`src/rtl/noc_pkg.sv`:
```
`default_nettype none
// ============================================================================
// Module   : noc_pkg
// Purpose  : Shared NoC link constants and sender state type.
// Revision : 1.0 - initial release
// ============================================================================
package noc_pkg;

    localparam int PL_DEFAULT      = 8;
    localparam int CREDITS_DEFAULT = 4;

    localparam logic [PL_DEFAULT-1:0] EMPTY_FLIT = '0;

    typedef enum logic [0:0] {
        RUN   = 1'b0,
        FLUSH = 1'b1
    } sender_state_t;

endpackage
`default_nettype wire

```
`src/rtl/queue_link_sender_if.sv`:
```
`default_nettype none
// ============================================================================
// Module   : queue_link_sender_if
// Purpose  : Queue-side and link-side signals of the link sender.
// Revision : 1.0 - initial release
// ============================================================================
interface queue_link_sender_if
    import noc_pkg::*;
#(
    parameter int PL = PL_DEFAULT
);
    logic [PL-1:0] queue_data;
    logic          queue_shift;
    logic          flush;
    logic [PL-1:0] link_data;
    logic          link_valid;
    logic          credit_return;

    modport master (
        input  queue_data,
        input  flush,
        input  credit_return,
        output queue_shift,
        output link_data,
        output link_valid
    );

    modport slave (
        output queue_data,
        output flush,
        output credit_return,
        input  queue_shift,
        input  link_data,
        input  link_valid
    );
endinterface
`default_nettype wire

```
`src/rtl/queue_link_sender_credit_counter.sv`:
```
`default_nettype none
// ============================================================================
// Module   : credit_counter
// Purpose  : Saturating credit counter with sticky overflow flag.
// Revision : 1.0 - initial release
// ============================================================================
module credit_counter
    import noc_pkg::*;
#(
    parameter int CREDITS = CREDITS_DEFAULT,
    parameter int CW      = 3
) (
    input  wire logic          clk,
    input  wire logic          rst,
    input  wire logic          inc,
    input  wire logic          dec,
    output logic      [CW-1:0] count,
    output logic               overflow
);
    logic [CW-1:0] r_count;
    logic          r_overflow;

    // Simultaneous inc and dec cancel; an inc at full scale is an error.
    always_ff @(posedge clk or posedge rst) begin
        if (rst) begin
            r_count    <= CW'(CREDITS);
            r_overflow <= 1'b0;
        end else if (inc && !dec) begin
            if (r_count == CW'(CREDITS)) begin
                r_overflow <= 1'b1;
            end else begin
                r_count <= r_count + CW'(1);
            end
        end else if (dec && !inc && (r_count != '0)) begin
            r_count <= r_count - CW'(1);
        end
    end

    assign count    = r_count;
    assign overflow = r_overflow;
endmodule
`default_nettype wire

```
`src/rtl/queue_link_sender.sv`:
```
`default_nettype none
// ============================================================================
// Module   : queue_link_sender
// Purpose  : Pops queue head flits onto a credit flow-controlled link.
// Revision : 1.0 - initial release
// ============================================================================
module queue_link_sender
    import noc_pkg::*;
#(
    parameter int PL        = PL_DEFAULT,
    parameter int CREDITS   = CREDITS_DEFAULT,
    parameter int CW        = 3,
    parameter int STALL_CYC = 16
) (
    input  wire logic           clk,
    input  wire logic           rst,
    queue_link_sender_if.master bus,
    output logic       [CW-1:0] credit_count,
    output logic                link_stall,
    output logic                credit_err,
    output logic       [15:0]   sent_count
);
    localparam int TW = $clog2(STALL_CYC + 1);

    sender_state_t r_state;
    sender_state_t w_next_state;

    logic          w_head;
    logic          w_send;
    logic          w_shift;
    logic          w_starve;
    logic [PL-1:0] r_link_data;
    logic          r_link_valid;
    logic [15:0]   r_sent_count;
    logic [TW-1:0] r_timer;
    logic          r_link_stall;
    logic [CW-1:0] w_credit_count;
    logic          w_credit_err;

    assign w_head   = (bus.queue_data != PL'(EMPTY_FLIT));
    assign w_starve = (r_state == RUN) && w_head && (w_credit_count == '0);

    always_ff @(posedge clk or posedge rst) begin
        if (rst) begin
            r_state <= RUN;
        end else begin
            r_state <= w_next_state;
        end
    end

    always_comb begin
        w_next_state = r_state;
        w_send       = 1'b0;
        w_shift      = 1'b0;
        unique case (r_state)
            RUN: begin
                w_send  = w_head && (w_credit_count != '0);
                w_shift = w_send;
                if (bus.flush) begin
                    w_next_state = FLUSH;
                end
            end
            FLUSH: begin
                w_shift = w_head;
                if (!bus.flush) begin
                    w_next_state = RUN;
                end
            end
            default: w_next_state = RUN;
        endcase
    end

    assign bus.queue_shift = w_shift & ~rst;

    // The link idles at zero whenever nothing is sent.
    always_ff @(posedge clk or posedge rst) begin
        if (rst) begin
            r_link_data  <= '0;
            r_link_valid <= 1'b0;
            r_sent_count <= '0;
        end else begin
            r_link_valid <= w_send;
            r_link_data  <= w_send ? bus.queue_data : '0;
            if (w_send) begin
                r_sent_count <= r_sent_count + 16'd1;
            end
        end
    end

    // Stall asserts on the same edge the timer reaches STALL_CYC.
    always_ff @(posedge clk or posedge rst) begin
        if (rst) begin
            r_timer      <= '0;
            r_link_stall <= 1'b0;
        end else if (w_starve) begin
            if (r_timer != TW'(STALL_CYC)) begin
                r_timer <= r_timer + TW'(1);
            end
            r_link_stall <= (r_timer >= TW'(STALL_CYC - 1));
        end else begin
            r_timer      <= '0;
            r_link_stall <= 1'b0;
        end
    end

    credit_counter #(
        .CREDITS (CREDITS),
        .CW      (CW)
    ) u_credit_counter (
        .clk      (clk),
        .rst      (rst),
        .inc      (bus.credit_return),
        .dec      (w_send),
        .count    (w_credit_count),
        .overflow (w_credit_err)
    );

    assign bus.link_data  = r_link_data;
    assign bus.link_valid = r_link_valid;
    assign credit_count   = w_credit_count;
    assign credit_err     = w_credit_err;
    assign link_stall     = r_link_stall;
    assign sent_count     = r_sent_count;
endmodule
`default_nettype wire

```
`src/flat_wrapper.sv`:
```
// flat-port wrapper written by rule: the top's interface ports become plain ports
module queue_link_sender_flat import noc_pkg::*;
#(
    parameter int PL        = PL_DEFAULT,
    parameter int CREDITS   = CREDITS_DEFAULT,
    parameter int CW        = 3,
    parameter int STALL_CYC = 16
)
  (clk, rst, credit_count, link_stall, credit_err, sent_count, bus_queue_data, bus_flush, bus_credit_return, bus_queue_shift, bus_link_data, bus_link_valid);
  queue_link_sender_if #(.PL(PL)) bus_i ();
  input  wire logic clk;
  input  wire logic rst;
  output logic       [CW-1:0] credit_count;
  output logic link_stall;
  output logic credit_err;
  output logic       [15:0] sent_count;
  input wire logic [$bits(bus_i.queue_data)-1:0] bus_queue_data;
  input wire logic [$bits(bus_i.flush)-1:0] bus_flush;
  input wire logic [$bits(bus_i.credit_return)-1:0] bus_credit_return;
  output wire logic [$bits(bus_i.queue_shift)-1:0] bus_queue_shift;
  output wire logic [$bits(bus_i.link_data)-1:0] bus_link_data;
  output wire logic [$bits(bus_i.link_valid)-1:0] bus_link_valid;
  assign bus_i.queue_data = bus_queue_data;
  assign bus_i.flush = bus_flush;
  assign bus_i.credit_return = bus_credit_return;
  assign bus_queue_shift = bus_i.queue_shift;
  assign bus_link_data = bus_i.link_data;
  assign bus_link_valid = bus_i.link_valid;
  queue_link_sender #(.PL(PL), .CREDITS(CREDITS), .CW(CW), .STALL_CYC(STALL_CYC)) u_core (.clk(clk), .rst(rst), .bus(bus_i), .credit_count(credit_count), .link_stall(link_stall), .credit_err(credit_err), .sent_count(sent_count));
endmodule
```
`config.mk`:
```
export PLATFORM = ihp-sg13g2
export DESIGN_NAME = queue_link_sender_flat
export DESIGN_NICKNAME = d
export VERILOG_FILES = /design/src/rtl/noc_pkg.sv /design/src/rtl/queue_link_sender_if.sv /design/src/rtl/queue_link_sender_credit_counter.sv /design/src/rtl/queue_link_sender.sv /design/src/flat_wrapper.sv
export SDC_FILE = /design/constraint.sdc
export NUM_CORES = 1
export LEC_CHECK = 0
export BUFFER_PORTS_ARGS = -buffer_cell sg13g2_buf_4
export CORE_MARGIN = 20
export CORE_UTILIZATION = 41
export DETAILED_ROUTE_END_ITERATION = 12
export PLACE_DENSITY = 0.73
export SYNTH_ARGS = -nofsm -noshare
export SYNTH_HDL_FRONTEND = slang
export SYNTH_SLANG_ARGS = --single-unit
export TNS_END_PERCENT = 5
```
`constraint.sdc`:
```
create_clock -name clk -period 1.4 [get_ports clk]
set_input_delay 0.07 -clock clk [delete_from_list [all_inputs] [get_ports clk]]
set_output_delay 0.07 -clock clk [all_outputs]
set_load 0.01 [all_outputs]
```
# Word level (Yosys, flattened, before mapping)
# Index checks and enable logic that the tools add are counted.
totals:
  reg_bits: 36
  latch_bits: 0
  ramBits: 0
  mem_bits_ro: 0
  in_bits: 12
  output_inout_bits: 31
  elab_cells: 44
  memories: 0
op_classes:
  add_sub_neg: 4
  multipliers: 0
  div_mod_pow: 0
  n_lt_le_gt_ge: 1
  n_eq_ne: 4
  shifts: 0
  muxes: 10
  bitwise_logic: 3
  reduce_logical: 14
ops:
  columns: ["op", "n"]
  rows:
  - ["adder 16 x 1 -> 16 bit (second input constant)", 1]
  - ["2-to-1 mux 5 bit", 2]
  - ["2-to-1 mux 3 bit", 3]
  - ["2-to-1 mux 8 bit", 1]
  - ["nonzero test 8 bit", 1]
  - ["logical AND 1 bit", 6]
  - ["adder 5 x 1 -> 5 bit (second input constant)", 1]
  - ["greater-or-equal comparator 5 x 4 -> 1 bit (second input constant)", 1]
  - ["!= test 5 bit (second input constant)", 1]
  - ["!= test 2 bit (second input constant)", 2]
  - ["AND reduction 2 bit", 2]
  - ["adder 3 x 1 -> 3 bit (second input constant)", 1]
  - ["== test 3 bit (second input constant)", 1]
  - ["logical NOT 3 bit", 1]
  - ["2-to-1 mux 1 bit", 3]
  - ["nonzero test 3 bit", 1]
  - ["subtractor 3 x 1 -> 3 bit (second input constant)", 1]
  - ["logical NOT 1 bit", 2]
  - ["NOT 1 bit", 2]
  - ["case mux 1 bit (2 select lines)", 1]
  - ["nonzero test 2 bit", 1]
  - ["bitwise AND 1 bit", 1]

# Logic depth before layout (Yosys ltp)
logic_depth:
  word_depth: 7
  ltp_mapped: 6
  ltp_nobuf: 4

# Cells and area by module
# From an unflattened synthesis, not the netlist that was laid out.
unflattened:
  hier_cells: 133
  hier_area_um2: 2825.0
modules_own_cells:
  columns: ["module", "n_inst", "cells_per_inst", "area_each_um2", "seq_area_each_um2"]
  rows:
  - ["queue_link_sender", 1, 109, 2402.3, 1567.6]
  - ["credit_counter", 1, 24, 422.8, 196.0]

# Worst setup path before layout
# No wires, ideal clock.
synth_timing:
  path_kind: "flip-flop to flip-flop"
  start: "reg u_core.r_sent_count[0] (netlist: u_core.sent_count[0])"
  end: "reg u_core.r_sent_count[13] (netlist: u_core.sent_count[13])"
  setup_time_ps: 124
  arrival_ps: 947
  required_ps: 1276
  setup_slack_ps: 329
  stages_incl_launch_ff: 6
  n_path_buf: 1
  period_less_slack_ps: 1071
  path_cell_list: "dfrbpq_1 -> and4_2 -> and4_1 -> buf_8 -> nand4_1 -> xnor2_1"
synth_between:
  elab_chain_cells: 1
synth_rtl:
  columns: ["element", "line_no", "source"]
  rows:
  - ["start: declaration", "queue_link_sender.sv:34", "logic [15:0] r_sent_count;"]
  - ["start signal: assignment", "queue_link_sender.sv:85", "r_sent_count <= r_sent_count + 16'd1;"]
  - ["adder 16 x 1 -> 16 bit", "queue_link_sender.sv:85", null]
# Every way passes these cells.
# A chain may end at the register's enable or synchronous reset.

# Final worst setup path
layout_timing:
  start: "reg u_core.u_credit_counter.r_count[1] (netlist: u_core.u_credit_counter.count[1])"
  end: "reg u_core.r_sent_count[13] (netlist: u_core.sent_count[13])"
layout_between:
  elab_chain_cells: 3
layout_rtl:
  columns: ["element", "line_no", "source"]
  rows:
  - ["start: declaration", "queue_link_sender_credit_counter.sv:20", "logic [CW-1:0] r_count;"]
  - ["start signal: assignment", "queue_link_sender_credit_counter.sv:26", "r_count <= CW'(CREDITS);"]
  - ["start signal: assignment", "queue_link_sender_credit_counter.sv:32", "r_count <= r_count + CW'(1);"]
  - ["start signal: assignment", "queue_link_sender_credit_counter.sv:35", "r_count <= r_count - CW'(1);"]
  - ["nonzero test 3 bit", "queue_link_sender.sv:57", "w_send = w_head && (w_credit_count != '0);"]
  - ["logical AND 1 bit", "queue_link_sender.sv:57", null]
  - ["2-to-1 mux 1 bit", "queue_link_sender.sv:55", "unique case (r_state)"]
# Every way passes these cells.

==> summary.md <==
| Metric | Value |
|---|---|
| Outcome | `finished, final reports clean` |
| Period utilization | `84.6%` |
| Wire length of the first global-routing pass | `8.50 mm` |
| Detailed-route vias per instance | `5.87` |
| Final net count | `223` |
| Largest net degree at the start of global routing | `9` |
| Worst reg2reg path startpoint | `u_core.u_credit_counter.count[1]` |
| Power density over the cells | `736 nW/um2` |
| Synth Area per Inst | `20.4 um2` |
| Max-fanout violation count | `0` |
| Standard cell core area | `6670 um2` |
| Die area | `15,500 um2` |
| CP top delay family | `flip-flops` |
| First-pass iteration count of the detailed router | `4` |
| Count of clock tree sinks | `36` |
| Max-cap check violation count | `0` |
| Signed area change from the synthesized netlist to the final layout | `31.2%` |
| Count of buffers inserted at the top-level ports | `42` |
| Total number of tap cells | `0` |
| Total routing usage reported by global routing | `5.03%` |
| Leak Pwr | `203 nW` |
| Cell at the root of the clock tree | `buf_4` |
| Layout Utilization | `57.4%` |
| Mapped Area | `2920 um2` |
| Data arrival time of the critical path | `1.29 ns` |
| Sequential cell area fraction in the yosys report | `60.4%` |
| Gp weighted congestion | `0.470` |
| CTS H-Tree Depth | `3` |
| Final WL | `5.36 mm` |
| Synthesized instance count | `143` |
| Maximum clock insertion buffer count | `2` |
| Final setup violation count | `0` |
| Vias in the first global route | `1,291` |
| VDD IR-drop max | `0.00910 V` |
| Synthesis-stage register bit count | `36` |
| CTS Buf Count | `9` |
| Antenna violations before repair | `0` |
| Proportion of layout cells with a drive suffix above 1 | `25.8%` |
| Detailed-routed wire length on Metal3 | `1.94 mm` |
| WL/cell | `25.2 um` |
| Clock tree from TritonCTS | `done` |
| Setup skew after layout | `0.00427 ns` |
| Setup_tns | `0 ns` |
| Overflow left after global routing | `0` |
| Required time of the worst setup path | `1.50 ns` |
| Number of logic stages on the critical path including buffering | `5` |
| R2r setup slk | `0.22 ns` |
| Filler Cells Inserted | `366` |
| Vias | `1,250` |
| Bufs and invs on worst path | `1` |
| Antenna diode instance count | `0` |
| Clock transition time at the flip-flop clock pins of the worst setup and hold paths | `0.04 ns` |
| Placed Area | `3530 um2` |
| Unrepaired setup endpoints after global routing | `no` |
| Depth of the worst register-to-register path | `5` |
| Maximum clock rate | `0.844 GHz` |
| DIE HEIGHT | `124 um` |
| Number of design rule violations left after detail routing | `0` |
| I/O pin count | `43` |
| Cells traversed along the worst timing path | `nor2_2 > a221oi_1 > buf_1 > nand4_1 > xnor2_1` |
| Critical Path Slowest Stage Cell | `dfrbpq_1` |
| Yosys warning total | `1` |
| Longest individual stage delay on the worst path | `0.27 ns` |
| Post-layout minimum cycle time | `1.18 ns` |
| Transition time at the pin with the least slew margin | `0.227 ns` |
| Maximum fanout along the worst path | `8` |
| Routed wire length on Metal4 | `189 um` |
| Die extent in x | `124 um` |
| Final Hold Fails | `0` |
| Rows | `21` |
| Number of pins with negative max-slew slack in the final report | `0` |
| Net Count, Synth | `155` |
| Startpoint types | `register` |
| Max-slew headroom at the worst pin | `91.0%` |
| Sum of routed wire segments on Metal2 | `3.23 mm` |
| Design Area, Final | `3830 um2` |
| Synth cell types | `27` |
| Number of routed nets with antenna violations | `0` |
| Buffer count from post-CTS setup fixing | `0` |
| Clock Latency Late Sink | `0.22 ns` |
| First DRT Iteration DRCs | `109` |
| Hold/Removal Path Class | `input pin to async pin` |
| Critical Setup Path Class | `register to register` |
| Sort of element at the end of the critical path | `register` |
| HPWL reported at the end of detailed placement | `4.19 mm` |
| Effective utilization at floorplan | `43.8%` |
| R2R Path End | `u_core.sent_count[13]` |
-- sequential cells by signal, summed over array words and instances (netlist names) --
register	count
u_core.link_stall	1
u_core.u_credit_counter.overflow	1
u_core.u_credit_counter.count	3
u_core.bus.link_data	8
u_core.bus.link_valid	1
u_core.r_state	1
u_core.sent_count	16
u_core.r_timer	5
-- per-stage QoR --
step	cells	hold slack, ns	setup WS, ns	power [mW]
2_1_floorplan	143	0.102	0.329	2.06
3_3_place_gp	191	0.162	0.286	2.32
3_5_place_dp	191	0.162	0.215	2.35
4_1_cts	212	0.00124	0.203	2.84
5_1_grt	213	0.157	0.128	2.95
6_report	213	0.155	0.215	2.81
-- per-layer routing --
metal | global-route usage [%] | share of wire, % | vias up
Metal4 | 0 | 3.5 | 0
Metal3 | 6.47 | 36 | 38
Metal1 | - | - | 655
Metal5 | 0 | 0 | -
Metal2 | 14.7 | 60 | 557
-- cell families (layout without fill, tap and decap cells) --
family,after synthesis,count (layout),synth area share [%]
compound gates,12,12,4.17
xor+xnor,21,21,10.4
buf+inv,12,82,4.10
flops,36,36,60.4
simple gates,62,62,20.8
-- cells in the mapped netlist --
library cell / instances / area [um2]
dfrbpq_1: 36 / 1760
xnor2_1: 18 / 261
and2_1: 12 / 109
nor2_1: 9 / 65.3
nand2_1: 8 / 58.1
nand3_1: 8 / 72.6
nand4_1: 8 / 87.1
inv_1: 6 / 32.7
a21oi_1: 5 / 45.4
o21ai_1: 4 / 36.3
nor3_1: 3 / 27.2
nor4_1: 3 / 32.7
xor2_1: 3 / 43.5
a221oi_1: 2 / 29.0
and3_1: 2 / 25.4
and4_1: 2 / 29.0
buf_2: 2 / 18.1
buf_8: 2 / 47.2
nor4_2: 2 / 43.5
a22oi_1: 1 / 10.8
and4_2: 1 / 16.3
buf_1: 1 / 7.26
buf_4: 1 / 14.5
nand2b_1: 1 / 9.07
nand3b_1: 1 / 12.7
nor2_2: 1 / 10.9
or2_1: 1 / 9.07
-- worst reg2reg max path: stages, from the launching register on --
cell	delay, ns
dfrbpq_1	0.27
nor2_2	0.08
a221oi_1	0.22
buf_1	0.21
nand4_1	0.17
xnor2_1	0.12
-- cell usage in the layout, fill, tap and decap left out --
cell	netlist	final
a21oi_1	5	5
a221oi_1	2	2
a22oi_1	1	1
and2_1	12	12
and3_1	2	2
and4_1	2	2
and4_2	1	1
buf_1	1	12
buf_4	1	51
dfrbpq_1	36	36
dlygate4sd3_1	0	9
inv_1	6	10
nand2_1	8	8
nand2b_1	1	1
nand3_1	8	8
nand3b_1	1	1
nand4_1	8	8
nor2_1	9	9
nor2_2	1	1
nor3_1	3	3
nor4_1	3	3
nor4_2	2	2
o21ai_1	4	4
or2_1	1	1
xnor2_1	18	18
xor2_1	3	3
-- final cells by class --
cell class / count / area (um2) / area share (%)
Clock buffer: 9 / 131 / 3.41
Sequential cell: 36 / 1760 / 46.1
Clock inverter: 4 / 21.8 / 0.569
Timing Repair Buffer: 63 / 844 / 22.0
Multi-Input combinational cell: 95 / 1030 / 27.0
Inverter: 6 / 32.7 / 0.853
-- power breakdown --
part,switching [mW],internal [mW]
Clock,0.232,0.244
Combinational,0.259,0.323
Sequential,0.125,1.63
-- repair_timing --
item | in CTS | in global routing
hold endpoints to repair | 8 | 1
gates resized for setup | 0 | 0
hold buffers | 8 | 1
-- worst max-delay path by stage --
stage	start	slack [ns]	end
final	u_core.u_credit_counter.count[1]	0.22	u_core.sent_count[13]
after CTS	bus_queue_data[3]	0.20	u_core.sent_count[3]
after global routing	u_core.u_credit_counter.count[1]	0.13	u_core.sent_count[7]
after detailed placement	u_core.u_credit_counter.count[1]	0.22	u_core.sent_count[3]
after global placement	u_core.sent_count[0]	0.29	u_core.sent_count[15]
after floorplan	u_core.sent_count[0]	0.33	u_core.sent_count[13]
Note: power is estimated with default switching activity, not from simulation.
